<file path="src/rtl/mic1_io_pkg.sv">
// Shared definitions for the mic1 memory-mapped UART: default register addresses,
// status register bit positions and the state encoding used by both serial engines.
package mic1_io_pkg;

    localparam logic [31:0] IO_ADDR_DEFAULT     = 32'hFFFF_FFFD;
    localparam logic [31:0] STATUS_ADDR_DEFAULT = 32'hFFFF_FFFC;

    localparam int STAT_RX_AVAIL  = 0;
    localparam int STAT_TX_FULL   = 1;
    localparam int STAT_FRAME_ERR = 2;
    localparam int STAT_OVERRUN   = 3;

    typedef enum logic [1:0] {
        IDLE  = 2'd0,
        START = 2'd1,
        DATA  = 2'd2,
        STOP  = 2'd3
    } uart_state_t;

endpackage

</file>
<file path="src/rtl/mic1_uart_io_if.sv">
// CPU data-memory port as seen by the UART responder; the CPU side is the master.
interface mic1_uart_io_if;

    logic        run;
    logic        mem_read;
    logic        mem_write;
    logic [31:0] mem_addr;
    logic [31:0] mem_wdata;
    logic        io_sel;
    logic [31:0] io_rdata;

    modport master (
        output run, mem_read, mem_write, mem_addr, mem_wdata,
        input  io_sel, io_rdata
    );

    modport slave (
        input  run, mem_read, mem_write, mem_addr, mem_wdata,
        output io_sel, io_rdata
    );

endinterface

</file>
<file path="src/rtl/io_byte_fifo.sv">
// Byte-wide synchronous FIFO with a combinational head. A pop frees a slot in the
// same cycle, so push+pop on a full FIFO both succeed; an empty FIFO never bypasses.
module io_byte_fifo #(
    parameter int DEPTH = 8
) (
    input  logic       clk,
    input  logic       resetn,
    input  logic       push,
    input  logic [7:0] push_data,
    input  logic       pop,
    output logic [7:0] head,
    output logic       full,
    output logic       empty
);

    localparam int            AW        = $clog2(DEPTH);
    localparam logic [AW:0]   DEPTH_CNT = (AW+1)'(DEPTH);

    logic [7:0]    mem [DEPTH];
    logic [AW-1:0] wr_ptr;
    logic [AW-1:0] rd_ptr;
    logic [AW:0]   count;
    logic          do_push;
    logic          do_pop;

    assign empty   = (count == '0);
    assign full    = (count == DEPTH_CNT);
    assign do_pop  = pop & ~empty;
    assign do_push = push & (~full | do_pop);
    assign head    = mem[rd_ptr];

    // Pointers are AW bits wide, so they wrap modulo DEPTH for free.
    always_ff @(posedge clk or negedge resetn) begin
        if (!resetn) begin
            wr_ptr <= '0;
            rd_ptr <= '0;
            count  <= '0;
        end else begin
            if (do_push) wr_ptr <= wr_ptr + 1'b1;
            if (do_pop)  rd_ptr <= rd_ptr + 1'b1;
            case ({do_push, do_pop})
                2'b10:   count <= count + 1'b1;
                2'b01:   count <= count - 1'b1;
                default: count <= count;
            endcase
        end
    end

    always_ff @(posedge clk) begin
        if (do_push) mem[wr_ptr] <= push_data;
    end

endmodule

</file>
<file path="src/rtl/mic1_uart_io.sv">
// Memory-mapped 8N1 UART responder for the mic1 data port: bus decode, status flags,
// TX serialiser and RX deserialiser, each engine fed by its own byte FIFO.
module mic1_uart_io
    import mic1_io_pkg::*;
#(
    parameter logic [31:0] IO_ADDR     = IO_ADDR_DEFAULT,
    parameter logic [31:0] STATUS_ADDR = STATUS_ADDR_DEFAULT,
    parameter int          CLK_HZ      = 50_000_000,
    parameter int          BAUD        = 115_200,
    parameter int          FIFO_DEPTH  = 8
) (
    input  logic                 clk,
    input  logic                 resetn,
    mic1_uart_io_if.slave        bus,
    input  logic                 uart_rx,
    output logic                 uart_tx
);

    localparam int            CLKS_PER_BIT = CLK_HZ / BAUD;
    localparam int            CW           = $clog2(CLKS_PER_BIT);
    localparam logic [CW-1:0] LAST_CNT     = CW'(CLKS_PER_BIT - 1);
    localparam logic [CW-1:0] HALF_CNT     = CW'(CLKS_PER_BIT / 2 - 1);

    logic hit_io, hit_status;
    logic rd_q, wr_q;
    logic rd_first, wr_first;
    logic rd_io, rd_status, wr_io;
    logic frame_err, overrun;
    logic frame_set, overrun_set;
    logic [3:0] status_bits;

    logic       tx_full, tx_empty, tx_pop;
    logic [7:0] tx_head;
    logic       rx_full, rx_empty, rx_push_req;
    logic [7:0] rx_head;

    uart_state_t   tx_state, tx_state_n;
    logic [CW-1:0] tx_cnt, tx_cnt_n;
    logic [2:0]    tx_bit, tx_bit_n;
    logic [7:0]    tx_shift, tx_shift_n;
    logic          tx_line_n;

    uart_state_t   rx_state, rx_state_n;
    logic [CW-1:0] rx_cnt, rx_cnt_n;
    logic [2:0]    rx_bit, rx_bit_n;
    logic [7:0]    rx_shift, rx_shift_n;
    logic          rx_sync1, rx_sync2, rx_prev;

    logic unused_wdata;
    assign unused_wdata = ^bus.mem_wdata[31:8];

    assign hit_io     = (bus.mem_addr == IO_ADDR);
    assign hit_status = (bus.mem_addr == STATUS_ADDR);
    assign bus.io_sel = hit_io | hit_status;

    // Side effects fire only on the rising edge of a strobe, so held strobes act once.
    assign rd_first  = bus.run & bus.mem_read  & ~rd_q;
    assign wr_first  = bus.run & bus.mem_write & ~wr_q;
    assign rd_io     = rd_first & hit_io;
    assign rd_status = rd_first & hit_status;
    assign wr_io     = wr_first & hit_io;

    always_comb begin
        status_bits                 = '0;
        status_bits[STAT_RX_AVAIL]  = ~rx_empty;
        status_bits[STAT_TX_FULL]   = tx_full;
        status_bits[STAT_FRAME_ERR] = frame_err;
        status_bits[STAT_OVERRUN]   = overrun;
    end

    assign overrun_set = rx_push_req & rx_full & ~rd_io;

    // New errors take priority over the status read that clears them.
    always_ff @(posedge clk or negedge resetn) begin
        if (!resetn) begin
            rd_q         <= 1'b0;
            wr_q         <= 1'b0;
            bus.io_rdata <= '0;
            frame_err    <= 1'b0;
            overrun      <= 1'b0;
        end else begin
            rd_q      <= bus.mem_read;
            wr_q      <= bus.mem_write;
            frame_err <= frame_set   | (frame_err & ~rd_status);
            overrun   <= overrun_set | (overrun   & ~rd_status);
            if (rd_io)
                bus.io_rdata <= {24'b0, (rx_empty ? 8'h00 : rx_head)};
            else if (rd_status)
                bus.io_rdata <= {28'b0, status_bits};
        end
    end

    io_byte_fifo #(.DEPTH(FIFO_DEPTH)) u_tx_fifo (
        .clk       (clk),
        .resetn    (resetn),
        .push      (wr_io),
        .push_data (bus.mem_wdata[7:0]),
        .pop       (tx_pop),
        .head      (tx_head),
        .full      (tx_full),
        .empty     (tx_empty)
    );

    io_byte_fifo #(.DEPTH(FIFO_DEPTH)) u_rx_fifo (
        .clk       (clk),
        .resetn    (resetn),
        .push      (rx_push_req),
        .push_data (rx_shift),
        .pop       (rd_io),
        .head      (rx_head),
        .full      (rx_full),
        .empty     (rx_empty)
    );

    // TX: the line level is computed from the next state so uart_tx comes straight off a flop.
    always_comb begin
        tx_state_n = tx_state;
        tx_cnt_n   = tx_cnt;
        tx_bit_n   = tx_bit;
        tx_shift_n = tx_shift;
        tx_pop     = 1'b0;
        tx_line_n  = 1'b1;
        case (tx_state)
            IDLE: begin
                if (!tx_empty) begin
                    tx_pop     = 1'b1;
                    tx_shift_n = tx_head;
                    tx_cnt_n   = '0;
                    tx_state_n = START;
                end
            end
            START: begin
                if (tx_cnt == LAST_CNT) begin
                    tx_cnt_n   = '0;
                    tx_bit_n   = '0;
                    tx_state_n = DATA;
                end else begin
                    tx_cnt_n = tx_cnt + 1'b1;
                end
            end
            DATA: begin
                if (tx_cnt == LAST_CNT) begin
                    tx_cnt_n = '0;
                    if (tx_bit == 3'd7) begin
                        tx_state_n = STOP;
                    end else begin
                        tx_bit_n   = tx_bit + 1'b1;
                        tx_shift_n = {1'b0, tx_shift[7:1]};
                    end
                end else begin
                    tx_cnt_n = tx_cnt + 1'b1;
                end
            end
            STOP: begin
                if (tx_cnt == LAST_CNT) begin
                    tx_cnt_n = '0;
                    if (!tx_empty) begin
                        tx_pop     = 1'b1;
                        tx_shift_n = tx_head;
                        tx_state_n = START;
                    end else begin
                        tx_state_n = IDLE;
                    end
                end else begin
                    tx_cnt_n = tx_cnt + 1'b1;
                end
            end
            default: tx_state_n = IDLE;
        endcase
        case (tx_state_n)
            START:   tx_line_n = 1'b0;
            DATA:    tx_line_n = tx_shift_n[0];
            default: tx_line_n = 1'b1;
        endcase
    end

    always_ff @(posedge clk or negedge resetn) begin
        if (!resetn) begin
            tx_state <= IDLE;
            tx_cnt   <= '0;
            tx_bit   <= '0;
            tx_shift <= '0;
            uart_tx  <= 1'b1;
        end else begin
            tx_state <= tx_state_n;
            tx_cnt   <= tx_cnt_n;
            tx_bit   <= tx_bit_n;
            tx_shift <= tx_shift_n;
            uart_tx  <= tx_line_n;
        end
    end

    // RX: start is confirmed half a bit after the falling edge; later samples land mid-bit.
    always_comb begin
        rx_state_n  = rx_state;
        rx_cnt_n    = rx_cnt;
        rx_bit_n    = rx_bit;
        rx_shift_n  = rx_shift;
        rx_push_req = 1'b0;
        frame_set   = 1'b0;
        case (rx_state)
            IDLE: begin
                if (rx_prev && !rx_sync2) begin
                    rx_cnt_n   = '0;
                    rx_state_n = START;
                end
            end
            START: begin
                if (rx_cnt == HALF_CNT) begin
                    rx_cnt_n = '0;
                    rx_bit_n = '0;
                    rx_state_n = rx_sync2 ? IDLE : DATA;
                end else begin
                    rx_cnt_n = rx_cnt + 1'b1;
                end
            end
            DATA: begin
                if (rx_cnt == LAST_CNT) begin
                    rx_cnt_n   = '0;
                    rx_shift_n = {rx_sync2, rx_shift[7:1]};
                    if (rx_bit == 3'd7)
                        rx_state_n = STOP;
                    else
                        rx_bit_n = rx_bit + 1'b1;
                end else begin
                    rx_cnt_n = rx_cnt + 1'b1;
                end
            end
            STOP: begin
                if (rx_cnt == LAST_CNT) begin
                    rx_cnt_n    = '0;
                    rx_state_n  = IDLE;
                    rx_push_req = rx_sync2;
                    frame_set   = ~rx_sync2;
                end else begin
                    rx_cnt_n = rx_cnt + 1'b1;
                end
            end
            default: rx_state_n = IDLE;
        endcase
    end

    always_ff @(posedge clk or negedge resetn) begin
        if (!resetn) begin
            rx_sync1 <= 1'b1;
            rx_sync2 <= 1'b1;
            rx_prev  <= 1'b1;
            rx_state <= IDLE;
            rx_cnt   <= '0;
            rx_bit   <= '0;
            rx_shift <= '0;
        end else begin
            rx_sync1 <= uart_rx;
            rx_sync2 <= rx_sync1;
            rx_prev  <= rx_sync2;
            rx_state <= rx_state_n;
            rx_cnt   <= rx_cnt_n;
            rx_bit   <= rx_bit_n;
            rx_shift <= rx_shift_n;
        end
    end

endmodule

</file>
<file path="src/flat_wrapper.sv">
// flat-port wrapper written by rule: the top's interface ports become plain ports
module mic1_uart_io_flat import mic1_io_pkg::*;
#(
    parameter logic [31:0] IO_ADDR     = IO_ADDR_DEFAULT,
    parameter logic [31:0] STATUS_ADDR = STATUS_ADDR_DEFAULT,
    parameter int          CLK_HZ      = 50_000_000,
    parameter int          BAUD        = 115_200,
    parameter int          FIFO_DEPTH  = 8
)
  (clk, resetn, uart_rx, uart_tx, bus_run, bus_mem_read, bus_mem_write, bus_mem_addr, bus_mem_wdata, bus_io_sel, bus_io_rdata);
  mic1_uart_io_if bus_i ();
  input  logic clk;
  input  logic resetn;
  input  logic uart_rx;
  output logic uart_tx;
  input wire logic [$bits(bus_i.run)-1:0] bus_run;
  input wire logic [$bits(bus_i.mem_read)-1:0] bus_mem_read;
  input wire logic [$bits(bus_i.mem_write)-1:0] bus_mem_write;
  input wire logic [$bits(bus_i.mem_addr)-1:0] bus_mem_addr;
  input wire logic [$bits(bus_i.mem_wdata)-1:0] bus_mem_wdata;
  output wire logic [$bits(bus_i.io_sel)-1:0] bus_io_sel;
  output wire logic [$bits(bus_i.io_rdata)-1:0] bus_io_rdata;
  assign bus_i.run = bus_run;
  assign bus_i.mem_read = bus_mem_read;
  assign bus_i.mem_write = bus_mem_write;
  assign bus_i.mem_addr = bus_mem_addr;
  assign bus_i.mem_wdata = bus_mem_wdata;
  assign bus_io_sel = bus_i.io_sel;
  assign bus_io_rdata = bus_i.io_rdata;
  mic1_uart_io #(.IO_ADDR(IO_ADDR), .STATUS_ADDR(STATUS_ADDR), .CLK_HZ(CLK_HZ), .BAUD(BAUD), .FIFO_DEPTH(FIFO_DEPTH)) u_core (.clk(clk), .resetn(resetn), .bus(bus_i), .uart_rx(uart_rx), .uart_tx(uart_tx));
endmodule
</file>
<file path="config.mk">
export PLATFORM = ihp-sg13g2
export DESIGN_NAME = mic1_uart_io_flat
export DESIGN_NICKNAME = d
export VERILOG_FILES = /design/src/rtl/mic1_io_pkg.sv /design/src/rtl/mic1_uart_io_if.sv /design/src/rtl/io_byte_fifo.sv /design/src/rtl/mic1_uart_io.sv /design/src/flat_wrapper.sv
export SDC_FILE = /design/constraint.sdc
export NUM_CORES = 1
export LEC_CHECK = 0
export CORE_ASPECT_RATIO = 0.8
export CORE_MARGIN = 20
export CORE_UTILIZATION = 50
export DETAILED_ROUTE_END_ITERATION = 8
export DONT_BUFFER_PORTS = 1
export PLACE_DENSITY = 0.7
export SLEW_MARGIN = 10
export SYNTH_ARGS = -nofsm -noshare
export SYNTH_HDL_FRONTEND = slang
export SYNTH_SLANG_ARGS = --single-unit
</file>
<file path="constraint.sdc">
create_clock -name clk -period 1.9 [get_ports clk]
set_input_delay 0.38 -clock clk [delete_from_list [all_inputs] [get_ports clk]]
set_output_delay 0.38 -clock clk [all_outputs]
set_load 0.01 [all_outputs]
</file>
# ---- Yosys cells after proc, flatten, opt, wreduce, memory -nomap -nowiden
# Memory sizes are Yosys's and may differ from the RTL's.
# Index checks and enable logic that the tools add are counted.
# W data, S select, Z words.
dict set report word_totals {
  out_inout_bits 34
  ram_bits 128
  n_memories 2
  rom_bits 0
  word_cells 169
  latch_bits 0
  inputBits 70
  regBits 104
}
# name words width read_ports rd_clocked_by_memory_dff wr line_no
set mem_list {}
lappend mem_list {u_core.u_rx_fifo.mem 8 8 1 0 1 io_byte_fifo.sv:19} ;# logic [7:0] mem [DEPTH];
lappend mem_list {u_core.u_tx_fifo.mem 8 8 1 0 1 io_byte_fifo.sv:19}
dict set report classes {
  n_eq_ne 32
  shift 0
  div_mod_pow 0
  addsub 12
  reduce_logical 19
  bitwise_logic 29
  n_mul 0
  n_mux 51
  order_cmp 0
}
# op count
set op_table {}
lappend op_table {{$eq A32 B32 Y1 const B} 2}
lappend op_table {{$mux W32} 2}
lappend op_table {{$mux W9} 5}
lappend op_table {{$mux W8} 5}
lappend op_table {{$pmux W9 S3} 1}
lappend op_table {{$pmux W8 S3} 1}
lappend op_table {{$mux W2} 11}
lappend op_table {{$add A3 B1 Y3 const B} 6}
lappend op_table {{$add A9 B1 Y9 const B} 2}
lappend op_table {{$eq A9 B9 Y1 const B} 2}
lappend op_table {{$mux W3} 6}
lappend op_table {{$pmux W9 S2} 1}
lappend op_table {{$ne A2 B1 Y1 const B} 8}
lappend op_table {{$pmux W2 S4} 2}
lappend op_table {{$pmux W4 S2} 2}
lappend op_table {{$and A1 B1 Y1} 15}
lappend op_table {{$eq A2 B2 Y1 const B} 7}
lappend op_table {{$pmux W3 S2} 2}
lappend op_table {{$reduce_and A4 Y1} 3}
lappend op_table {{$mux W1} 11}
lappend op_table {{$eq A2 B1 Y1 const B} 5}
lappend op_table {{$reduce_bool A2 Y1} 5}
lappend op_table {{$eq A9 B8 Y1 const B} 1}
lappend op_table {{$not A1 Y1} 9}
lappend op_table {{16 further kinds} 29}

# ---- Depth between registers and ports, before layout
# Gate-level depths: netlist of run 1.
dict set report logic_depth {
  word_depth 9
  ltp_mapped 10
  depth_no_buf 6
}

# ---- Cells and area by module
# From an unflattened synthesis of run 1, not the netlist that was laid out.
dict set report hier_totals {
  hier_cells 851
  hier_area_um2 18729.3
}
# module cells_each seq_area_each_um2 area_each_um2 n_inst
set modules_own_cells {}
lappend modules_own_cells {{io_byte_fifo (u_core.u_rx_fifo)} 244 3625.2 6490.0 1}
lappend modules_own_cells {{io_byte_fifo (u_core.u_tx_fifo)} 229 3625.2 6292.3 1}
lappend modules_own_cells {mic1_uart_io 378 2939.3 5947.1 1}

# ---- Worst setup path after synthesis of run 1
# OpenSTA, ideal clock, no wires.
dict set report synth_path {
  kind {in2reg}
  start {input bus_mem_addr[25]}
  end {memory u_core.u_tx_fifo.mem[0][0]}
  t_arrival_ns 1.524
  setup_ns 0.122
  t_required_ns 1.778
  slack_ns 0.253
  cell_stages 9
  n_path_buf 3
  cell_sequence {nand4_1 > nor4_2 > nand4_1 > buf_2 > or2_1 > buf_4 > nor4_2 > buf_4 > mux2_1}
}
dict set report synth_via {
  elab_chain_len 5
}
# element line_no
set synth_lines {}
lappend synth_lines {{start, declared} flat_wrapper.sv:19} ;# input wire logic [$bits(bus_i.mem_addr)-1:0] bus_mem_addr;
lappend synth_lines {{$eq A32 B32 Y1} mic1_uart_io.sv:52} ;# assign hit_io = (bus.mem_addr == IO_ADDR);
lappend synth_lines {{$and A1 B1 Y1} mic1_uart_io.sv:61} ;# assign wr_io = wr_first & hit_io;
lappend synth_lines {{$and A1 B1 Y1} io_byte_fifo.sv:29} ;# assign do_push = push & (~full | do_pop);
lappend synth_lines {{$mux W1} io_byte_fifo.sv:50} ;# if (do_push) mem[wr_ptr] <= push_data;
lappend synth_lines {{$mux W1 (not written as such)} io_byte_fifo.sv:50}
lappend synth_lines {{end, declared} io_byte_fifo.sv:19}
# No other way between the ends.

# ---- Worst setup path in the final report of run 1
dict set report layout_path {
  start {register u_core.rx_cnt[1]}
  end {memory u_core.u_rx_fifo.mem[3][4]}
}
dict set report layout_via {
  elab_chain_len 6
}
# element line_no
set layout_lines {}
lappend layout_lines {{start, declared} mic1_uart_io.sv:44} ;# logic [CW-1:0] rx_cnt, rx_cnt_n;
lappend layout_lines {{start signal, assigned} mic1_uart_io.sv:257} ;# rx_cnt <= rx_cnt_n;
lappend layout_lines {{$eq A9 B9 Y1} mic1_uart_io.sv:230} ;# if (rx_cnt == LAST_CNT) begin
lappend layout_lines {{$mux W1} mic1_uart_io.sv:230}
lappend layout_lines {{$mux W1} mic1_uart_io.sv:201} ;# case (rx_state)
lappend layout_lines {{$and A1 B1 Y1} io_byte_fifo.sv:29}
lappend layout_lines {{$mux W1} io_byte_fifo.sv:50}
lappend layout_lines {{$mux W1 (not written as such)} io_byte_fifo.sv:50}
lappend layout_lines {{end, declared} io_byte_fifo.sv:19}
# No other way between the ends.

==> results of run 1 <==
## through the flow
| step | hold slack (ns) | total power, W | area, sq um | worst slack, ns |
|---|---|---|---|---|
| 2_1_floorplan | 0.184 | 0.00627 | 19900 | 0.253 |
| 3_3_place_gp | 0.186 | 0.00628 | 19600 | 0.0647 |
| 3_5_place_dp | 0.188 | 0.00628 | 19600 | -0.00874 |
| 4_1_cts | 0.0913 | 0.00984 | 21000 | 0.241 |
| 5_1_grt | 0.0727 | 0.0100 | 21000 | 0.0904 |
| 6_report | 0.106 | 0.00981 | 21000 | 0.267 |
## final timing paths
path,slack [ns],cells after the start,endpoint
worst max-delay path,0.27,7,u_core.u_rx_fifo.mem[3][4]$_DFFE_PP_
max in group asynchronous,1.64,0,u_core.rx_shift[4]$_DFFE_PN0P_
worst min register to register,0.20,0,u_core.rx_sync2$_DFF_PN1_
worst min-delay path,0.11,0,u_core.rd_q$_DFF_PN0_
worst max register to register,0.27,7,u_core.u_rx_fifo.mem[3][4]$_DFFE_PP_
min in group asynchronous,0.19,0,u_core.uart_tx$_DFF_PN1_
## state kept, by name, indices dropped and copies added, names as in the netlist, 8 cells and up
signal and flops:
u_core.tx_shift 8, u_core.u_rx_fifo.mem 64, u_core.tx_cnt 9, u_core.rx_cnt 9
u_core.bus.io_rdata 8, u_core.rx_shift 8, u_core.u_tx_fifo.mem 64
## cells by family after synthesis
| group | synth area share, % |
|---|---|
| other | 0.0774 |
| XOR/XNOR | 2.09 |
| flip-flops | 54.3 |
| buffers and inverters | 5.85 |
| AND/OR/NAND/NOR | 12.2 |
| AO/OA/AOI/OAI | 4.48 |
| multiplexers | 21.0 |
## Yosys cell counts (all sizes together), types with 8 or more instances
master / count
and4: 10
nand3: 28
nor2: 41
xnor2: 22
a21oi: 23
and2: 16
a22oi: 12
nand2b: 12
o21ai: 37
nand4: 18
buf: 108
mux4: 32
dfrbpq: 208
mux2: 150
nor3: 12
nor2b: 12
inv: 24
a21o: 8
nand2: 49
nor4: 17
## where the power goes
part | internal, W | switching [W] | total (W)
combinational | 0.0000784 | 0.000121 | 0.000199
clock | 0.00232 | 0.00125 | 0.00357
sequential | 0.00599 | 0.0000518 | 0.00604
## cell type report
class	instances	area, sq um
fill	1811	15700
sequential	208	10200
multi-input combinational	528	7460
clock buffer	33	1390
tie	152	1100
timing repair buffer	67	737
inverter	24	131
## routing by layer
metal   vias up  global-route usage, %  part of all wire, %
Metal5        -                      0                    0
Metal3       49                   12.6                   49
Metal1     3387                      -                    -
Metal4        0                      0                  1.1
Metal2     2853                   16.3                   50
==> impl_summary.md, run 1 <==
Status
The flow ran to the end, and the final reports show no timing, DRC or antenna violations.

Clock tree
The clock net sink count is 208. Once the clock tree was built, the resizer swapped 0 gates to a different size. The root buffer cell is sg13g2_buf_8. The clock insertion delay at the later pin of the skew report is 0.30 ns. In this run the post-CTS setup repair buffer count came out at 0. In this run, CTS created clock tree buffers numbering 31. TritonCTS built the clock tree. CTS built an H-tree with a depth of 2. The clock passes through at most 3 buffers.

Clock-pin slew was measured on the worst setup and hold paths at 0.03 ns. The number of hold buffers added after CTS is 0.

Timing
The final count of hold timing violations came to 0. The achievable frequency is 612 MHz. At the pin with the least slew margin, the transition time is 0.355 ns.

The final setup TNS is 0 ns. The number of slew-limit violations in the final report is 0. The largest clock skew in the final design is 0.00626 ns.

The max-fanout violation count was 0. Setup repair after global routing left no endpoint under its margin. The share of the clock period used by the worst path after layout is 86.0%. The final number of setup-violating endpoints is 0. The worst slew margin relative to its limit is 85.8%.

The worst path needs 1.63 ns of the cycle, external delays included.

Synth
Of the post-synthesis cell area, the dominant cell type holds 54.3%. The share of synthesized area occupied by flip-flops and latches is 54.3%. The synthesized area divided by synthesized cell count is 21.6 sq um. For this run, the number of Yosys warnings is 1. The most used flip-flop cell after synthesis is sg13g2_dfrbpq_1.

Sorting the synthesized cells by area gives the leading types as sg13g2_dfrbpq_1 (54%), sg13g2_mux2_1 (15%), sg13g2_mux4_1 (6.5%), sg13g2_buf_1 (3.1%), sg13g2_nand2_1 (1.9%). The cell area after synthesis is 0.0188 sq mm. The count of different cell masters after synthesis is 35. The synthesized design contains 208 register bits. The library cell occupying the most area in the post-synthesis netlist is sg13g2_dfrbpq_1. Synthesis handed over a netlist of 870 instances.

Hold path
The worst hold path begins at bus_mem_read. The type of the most critical hold path is in2reg.

Global routing
The first global-routing pass estimated 46.3 mm of wire. The total overflow left after global routing is 0. The via count of the first global-routing pass came to 6820. The number of antenna violations at the first check in global routing came to 0. The overall routing resource usage is 7.14%.

Entering global routing, the biggest net connects 81 pins.

Critical path
The startpoint identified for the worst register-to-register timing path is u_core.rx_cnt[1]$_DFFE_PN0P_. The slowest stage of the critical path belongs to the cell sg13g2_a21o_1. The number of buffers and inverters on the critical path is 1. For the worst setup path, the data required time is 2.08 ns.

The worst setup path is captured at a flop. Among the stages of the critical path, the cell type that occurs most often is sg13g2_nor4_2. The start point of the critical path is u_core.rx_cnt[1]$_DFFE_PN0P_. Among cell families on the critical path, the largest total delay comes from simple AND/OR/NAND/NOR gates. Of all nets on the critical path, the largest fanout is 7.

The worst setup path is launched from a flop. The signal on the critical path passes through or2_1, nor4_2, nand3_1, a21o_1, nor4_2, buf_8, mux2_1. The arrival time of data at the critical path endpoint is 1.81 ns. On the worst path, the slowest cell contributes a delay of 0.23 ns. The classification of the worst setup path is reg2reg.

Route
After detailed routing, the average wire length per cell comes to 29.3 um. The count of nets left with antenna violations once routing finished came out at 0. The average via count per standard cell is 6.21.

For this block, the initial DRC count from the detailed router was 262. After detailed routing, the wire length on Metal2 is 14.9 mm. Summing over every cut layer, the via total after detailed routing is 6289. Detailed routing placed a total of 14.4 mm of wire on Metal3. After detailed routing, the number of remaining DRC violations is 0. Wires add up to 29.6 mm.

The pre-antenna-repair detailed-routing pass consisted of 5 iterations. Wire segments on Metal4 add up to 330 um in the final route.

Layout
The final instance count without filler cells is 1012. Relative to the synthesized area, the layout overhead comes to 12.0%. The leading cell type in the layout, fill and taps excluded is sg13g2_dfrbpq_1. In the final design database the tool counted 1082 nets. In the final layout, the share of cells above drive strength 1 is 7.11%. 0 antenna diodes ended up in the layout. The final core utilization is 57.2%. Leaving out fill and tap cells, the most frequent cells in the layout are sg13g2_dfrbpq_1 (208), sg13g2_mux2_1 (150), sg13g2_tiehi (128).

Place
The post-DP HPWL is 21.1 mm. The routability-driven placement congestion ratio is 0.483. Port buffering added 0 buffers. The count of placed standard cells including taps is 979.

Floorplan
Once the floorplan was initialized, standard cells occupied 51.1% of the core. After floorplanning, the core was divided into 45 placement rows. The number of tap instances is 0. The number of top-level pins is 104. In this run the vertical extent of the chip is 213 um. The standard cell core area is 0.0367 sq mm. From left edge to right edge, the die measures 257 um. The floorplan step defined a die boundary enclosing 0.0547 sq mm.

Run
Across the run, the number of max-cap violations was 0.

Power
Across the VDD grid, the largest voltage drop is 0.0389 V. Summed over all cells, the static leakage comes to 1120 nW. The power per cell area is 467 mW/mm^2.
(Power assumes the default switching activity.)
==> run 2: changes to the inputs <==
--- a/config.mk
+++ b/config.mk
@@ -5,12 +5,15 @@
 export SDC_FILE = /design/constraint.sdc
 export NUM_CORES = 1
 export LEC_CHECK = 0
+export CELL_PAD_IN_SITES_DETAIL_PLACEMENT = 0
+export CELL_PAD_IN_SITES_GLOBAL_PLACEMENT = 2
 export CORE_ASPECT_RATIO = 0.8
 export CORE_MARGIN = 20
-export CORE_UTILIZATION = 50
+export CORE_UTILIZATION = 45
 export DETAILED_ROUTE_END_ITERATION = 8
 export DONT_BUFFER_PORTS = 1
-export PLACE_DENSITY = 0.7
+export HOLD_SLACK_MARGIN = 0.1
+export PLACE_DENSITY = 0.84
 export SLEW_MARGIN = 10
 export SYNTH_ARGS = -nofsm -noshare
 export SYNTH_HDL_FRONTEND = slang
==> constraint.sdc (replaced) <==
create_clock -name clk -period 1.86 [get_ports clk]
set_input_delay 0.372 -clock clk [delete_from_list [all_inputs] [get_ports clk]]
set_output_delay 0.372 -clock clk [all_outputs]
set_load 0.01 [all_outputs]
==> impl_summary.md, run 2 (synthesis results as in run 1) <==
Timing
Setup violations remaining at the end of the flow were counted as 0. The final setup TNS is 0 ns. The final critical path takes up 88.1% of the cycle.

Subtracting the final worst setup slack from the clock period gives 1.64 ns. Setup repair after global routing left no endpoint under its margin. The worst slew margin relative to its limit is 83.2%.

The largest clock skew in the final design is 0.00964 ns. The number of slew-limit violations in the final report is 0. The achievable frequency is 610 MHz. The final count of hold timing violations came to 0.

At the pin with the least slew margin, the transition time is 0.422 ns. The max-fanout violation count is 0. The final worst setup slack is 0.221 ns.

Place
The number of port buffers is 0. The congestion estimate from routability-driven global placement came to 0.481. At the placement stage, the worst setup path has a slack of 0.0638 ns. The post-DP HPWL is 21.1 mm.

Run
The max-capacitance violation count is 0.

Global routing
The overall routing resource usage is 6.48%. The residual overflow from global routing is 0. The first-pass GRT wire length is 45.8 mm.

The largest net degree at the start of global routing is 81. The via count of the first global-routing pass came to 6779. The number of antenna violations at the first check in global routing is 0.

Power
Total power for the finished layout comes to 0.0100 W. VDD sags by at most 0.00516 V. The analysis attributes to cell leakage a power of 1340 nW. The power per cell area is 476 mW/mm^2.

Hold path
The tightest min-delay check is of the in2async type.

Clock tree
The root buffer cell is sg13g2_buf_8. The number of clock buffers added by TritonCTS is 31. Clock-pin slew was measured on the worst setup and hold paths at 0.03 ns. For this design, the sink count on the clock tree is 208. The count of H-tree levels built during CTS is 2. The CTS tree is done.

For the worst-skew pair, the clock arrives at the later sink with an insertion delay of 0.30 ns. The longest clock path from root to sink contains 3 buffers.

Route
The sum of routed wire segments on Metal2 is 14.9 mm. The routed design uses 118 um of Metal4 wire. The Metal3 wirelength from detailed routing is 14.9 mm. The detailed-router iteration count before antenna repair is 4. The detailed router placed 6207 vias in this run. The residual DRC count is 0.

After detailed routing, the average wire length per cell comes to 29.5 um. The average via count per standard cell is 6.12. After the first detailed-routing iteration, the DRC count stood at 170. The detail route stage leaves a number of antenna-violating nets equal to 0. Wires add up to 29.9 mm.

Floorplan
The design received a total of 0 well taps at floorplan. In this run the core area contains 47 standard-cell rows. The die is 268 um wide. The number of top-level pins is 104. The total die area is 0.0597 sq mm.

After floorplanning, the core was sized to cover 0.0405 sq mm. The starting utilization of the core area is 46.3%. The die boundary height is 223 um.

Layout
From synthesis to final layout, the design area changed by 12.2%. The largest registers in the layout are u_core.u_rx_fifo.mem x64, u_core.u_tx_fifo.mem x64. The library cell used most frequently in the layout, excluding fill and tap cells, is sg13g2_dfrbpq_1. The count of antenna diodes in the layout is 0. The number of nets in the final layout is 1084. The top cell types in the final layout, fill and taps aside, are sg13g2_dfrbpq_1 (208), sg13g2_mux2_1 (150), sg13g2_tiehi (128). The number of filler cells placed in the layout is 2172. Of the cells placed in the final design, the portion with a size suffix greater than 1 is 7.00%.

Critical path
The startpoint identified for the worst register-to-register timing path is u_core.rx_cnt[4]$_DFFE_PN0P_. The critical path starts at u_core.rx_cnt[4]$_DFFE_PN0P_. STA puts the critical path data required time at 2.04 ns.

The length in cells of the worst reg-to-reg path is 7. In this run the critical register-to-register path is captured at u_core.u_rx_fifo.mem[2][1]$_DFFE_PP_. The arrival time of data at the critical path endpoint is 1.82 ns. The type of origin of the critical path is a flop. The worst setup path is of the reg2reg kind. STA classifies the critical path endpoint as a flop. The worst setup slack for register-to-register paths is 0.22 ns. In this run the worst path has a maximum fanout of 5.

Status
The flow ran to the end, and the final reports show no timing, DRC or antenna violations.
## run 2: cell count changes in the layout (fill, tap and decap cells not counted)
cell,change
sg13g2_dlygate4sd3_1,+3
sg13g2_buf_4,+1
sg13g2_buf_2,-2
## run 2: repair_timing
item,CTS,global route
setup buffers,0,0
hold buffers,3,0
endpoints found under the hold margin,3,0
gates resized for setup,0,0
## run 2: how the worst max path moves through the flow
stage / to / slack [ns] / depth (start not counted)
after floorplan: u_core.u_tx_fifo.mem[0][0]$_DFFE_PP_ / 0.22 / 9
after global placement: u_core.u_tx_fifo.mem[0][2]$_DFFE_PP_ / 0.10 / 9
after detailed placement: u_core.u_tx_fifo.mem[0][2]$_DFFE_PP_ / 0.06 / 9
after CTS: u_core.u_rx_fifo.mem[2][3]$_DFFE_PP_ / 0.20 / 7
after global routing: u_core.u_rx_fifo.mem[0][5]$_DFFE_PP_ / 0.09 / 7
final: u_core.u_rx_fifo.mem[2][1]$_DFFE_PP_ / 0.22 / 7
## run 2: per-stage QoR
step | area (sq um) | hold slack (ns) | utilization, % | cells
6_report | 21100 | 0.188 | 52.0 | 1014
5_1_grt | 21100 | 0.167 | 52.0 | 1014
4_1_cts | 21100 | 0.176 | 52.0 | 1014
3_5_place_dp | 19600 | 0.184 | 48.4 | 978
3_3_place_gp | 19600 | 0.191 | 48.4 | 978
2_1_floorplan | 19900 | 0.184 | - | 1020
## run 2: final cells by class
cell class | instances | area (sq um) | share of cell area (%)
Sequential cell | 208 | 10200 | 48.4
Clock buffer | 33 | 1390 | 6.59
Tie cell | 152 | 1100 | 5.24
Multi-Input combinational cell | 528 | 7460 | 35.4
Timing Repair Buffer | 69 | 782 | 3.71
Inverter | 24 | 131 | 0.620
## run 2: worst max-delay path, stage by stage, from the launching register on
cell	delay (ns)
sg13g2_dfrbpq_1	0.22
sg13g2_nand2_1	0.11
sg13g2_nor4_2	0.23
sg13g2_nand3_1	0.22
sg13g2_a21o_1	0.24
sg13g2_nor4_2	0.14
sg13g2_buf_2	0.17
sg13g2_mux2_1	0.18
## run 2: routing by layer
metal / up-vias / share of wire (%) / GRT usage (%)
Metal1: 3381 / - / -
Metal2: 2796 / 50 / 14.2
Metal3: 30 / 50 / 11.9
Metal4: 0 / 0.39 / 0
Metal5: - / 0 / 0
## run 2: power breakdown
part / internal (W) / switching, W
Combinational: 0.0000835 / 0.000126
Sequential: 0.00612 / 0.0000486
Clock: 0.00237 / 0.00128
Total: 0.00857 / 0.00145
==> run 3: changes to the inputs <==
--- a/config.mk
+++ b/config.mk
@@ -9,11 +9,11 @@
 export CELL_PAD_IN_SITES_GLOBAL_PLACEMENT = 2
 export CORE_ASPECT_RATIO = 0.8
 export CORE_MARGIN = 20
-export CORE_UTILIZATION = 45
+export CORE_UTILIZATION = 49
 export DETAILED_ROUTE_END_ITERATION = 8
 export DONT_BUFFER_PORTS = 1
 export HOLD_SLACK_MARGIN = 0.1
-export PLACE_DENSITY = 0.84
+export PLACE_DENSITY = 0.9
 export SLEW_MARGIN = 10
 export SYNTH_ARGS = -nofsm -noshare
 export SYNTH_HDL_FRONTEND = slang
==> constraint.sdc (replaced) <==
create_clock -name clk -period 2.13 [get_ports clk]
set_input_delay 0.426 -clock clk [delete_from_list [all_inputs] [get_ports clk]]
set_output_delay 0.426 -clock clk [all_outputs]
set_load 0.01 [all_outputs]
==> impl_summary.md, run 3 (synthesis results as in run 1) <==
Power
The clock network power share is 36.5%. IR analysis of the VDD net gives a maximum drop of 0.00735 V. Of the total power, combinational logic draws 2.0%.

Internal power comes to 0.00748 W. For this design the ratio of total power to cell area is 423 mW/mm^2. The power spent charging and discharging nets is 0.00127 W. The share of total power consumed by net switching is 14.5%. The analysis attributes to cell leakage a power of 1150 nW. In this run, flip-flops and latches consume 61.5% of the power.

Floorplan
In this run the count of I/O pins placed on the die edge is 104. The row count is 45. Once the floorplan was initialized, standard cells occupied 50.5% of the core.

The total area inside the core boundary comes to 0.0371 sq mm. The die boundary height is 215 um. The total die area is 0.0556 sq mm. From left edge to right edge, the die measures 259 um. During tapcell insertion the tool placed 0 well taps.

Status
The flow ran to the end, and the final reports show no timing, DRC or antenna violations.

Hold path
The type of the most critical hold path is in2reg.

Timing
The final number of setup-violating endpoints is 0. The max-fanout violation count is 0. After layout, the minimum clock period comes to 1.80 ns. The final hold slack is 0.153 ns.

The number of slew-limit violations in the final report came to 0. For the pin with the worst max-slew slack, the measured transition is 0.427 ns. Setup repair after global routing left no endpoint under its margin. The worst slew margin relative to its limit is 83.0%.

Static timing analysis puts the maximum clock frequency at 557 MHz. The final count of hold timing violations is 0. Between clock sinks in the finished design, the worst skew comes to 0.00756 ns. Dividing the final minimum period by the clock period gives 84.4%. The final setup TNS is 0 ns.

Critical path
The largest fanout on the critical path is 5. By startpoint and endpoint, the worst setup path is classified as reg2reg. The type of origin of the critical path is a flop. The critical path required time is 2.31 ns. The kind of capture point of the worst setup path is a flop.

At the worst endpoint, the arrival time is 1.98 ns.

Route
The residual DRC count is 0. The count of nets left with antenna violations once routing finished came out at 0. Wires add up to 30.0 mm. Detailed routing inserted a total of 6288 vias.

The initial DRC count is 190. Before antenna repair, the detailed router went through 4 iterations. The average via count per standard cell is 6.28. The average detailed-routed wire length per instance is 30.0 um.

Global routing
The busiest layer in global routing is Metal2. The total overflow left after global routing is 0. The first global-routing pass estimated 46.4 mm of wire.

In the global route stage, overall resource usage came out at 7.13%. The via count of the first global-routing pass was 6811. The number of antenna violations at the first check in global routing came to 0.

For this run, global-route usage on Metal4 was measured as 0%. Global routing used 12.8% of the available Metal3 tracks. Global routing consumed, on the Metal2 layer, 16.0% of the routing resources. Entering global routing, the biggest net connects 81 pins.

Clock tree
CTS placed an instance of sg13g2_buf_8 at the clock tree root. Clock-pin slew was measured on the worst setup and hold paths at 0.03 ns. In this run, post-CTS hold repair placed 0 buffers. The largest buffer count on any clock path is 3.

TritonCTS built the clock tree. The number of buffers created by CTS is 31. The number of setup buffers added after CTS is 0. For this design, the sink count on the clock tree is 208. The count of H-tree levels built during CTS is 2. The clock insertion delay at the later pin of the skew report is 0.31 ns. Gates resized during post-CTS repair numbered 0.

Layout
The final instance count without filler cells is 1001. Relative to the synthesized area, the layout overhead comes to 10.4%. The number of antenna diodes in the final layout is 0. The number of nets in the final layout is 1071. Cells with a size suffix above 1 make up 5.89% of the layout.

Leaving out fill and tap cells, the most frequent cells in the layout are sg13g2_dfrbpq_1 (208), sg13g2_mux2_1 (150), sg13g2_tiehi (128). The leading cell type in the layout, fill and taps excluded is sg13g2_dfrbpq_1. In the final layout, the registers with the most flip-flops are u_core.u_rx_fifo.mem x64, u_core.u_tx_fifo.mem x64.

Place
The congestion estimate from routability-driven global placement came to 0.461. The count of placed standard cells including taps is 968. The number of port buffers is 0. The post-DP HPWL is 21.4 mm.

Run
The tool flagged a number of max-cap violations equal to 0.
==> run 3: final cells by class <==
| type | count | area (sq um) |
|---|---|---|
| Timing Repair Buffer | 56 | 437 |
| Multi-Input combinational cell | 528 | 7460 |
| Clock buffer | 33 | 1390 |
| Tie cell | 152 | 1100 |
| Fill cell | 1890 | 16400 |
| Sequential cell | 208 | 10200 |
| Inverter | 24 | 131 |
==> run 3: routing by layer <==
metal | up-vias | wire length [um]
Metal4 | 0 | 140
Metal3 | 40 | 14700
Metal1 | 3352 | -
Metal2 | 2896 | 15100
Metal5 | - | 0
==> run 3: worst paths after layout <==
check | from | end | slack [ns] | depth (start not counted)
worst min-delay path | bus_mem_write | u_core.wr_q$_DFF_PN0_ | 0.15 | 0
worst max-delay path | u_core.rx_cnt[4]$_DFFE_PN0P_ | u_core.u_rx_fifo.mem[0][4]$_DFFE_PP_ | 0.33 | 7
max in group asynchronous | resetn | u_core.rx_shift[3]$_DFFE_PN0P_ | 1.83 | 0
worst min register to register | u_core.rx_sync1$_DFF_PN1_ | u_core.rx_sync2$_DFF_PN1_ | 0.20 | 0
min in group asynchronous | resetn | u_core.tx_cnt[8]$_DFFE_PN0P_ | 0.23 | 0
worst max register to register | u_core.rx_cnt[4]$_DFFE_PN0P_ | u_core.u_rx_fifo.mem[0][4]$_DFFE_PP_ | 0.33 | 7
==> run 3: per-stage QoR <==
step                      setup WS, ns  util, %  total power, W  area [sq um]
after global placement           0.115     52.0         0.00560         19300
after detailed placement        0.0799     52.0         0.00560         19300
final                            0.333     55.7         0.00875         20700
after floorplan                  0.437        -         0.00560         19900
after CTS                        0.290     55.7         0.00879         20700
after global routing             0.133     55.7         0.00897         20700
==> run 3: power groups by stage <==
stage               Clock [W]  Combinational (W)  Sequential (W)
global placement            0           0.000171         0.00543
finish                0.00319           0.000178         0.00538
floorplan                   0           0.000186         0.00541
global route          0.00337           0.000209         0.00539
detailed placement          0           0.000174         0.00543
CTS                   0.00324           0.000173         0.00538
==> run 3: worst max-delay path, cell delays in order (launching register included) <==
cell	delay (ns)
sg13g2_dfrbpq_1	0.23
sg13g2_nand2_1	0.11
sg13g2_nor4_2	0.21
sg13g2_nand3_1	0.28
sg13g2_a21o_1	0.26
sg13g2_nor4_2	0.15
sg13g2_buf_1	0.23
sg13g2_mux2_1	0.21
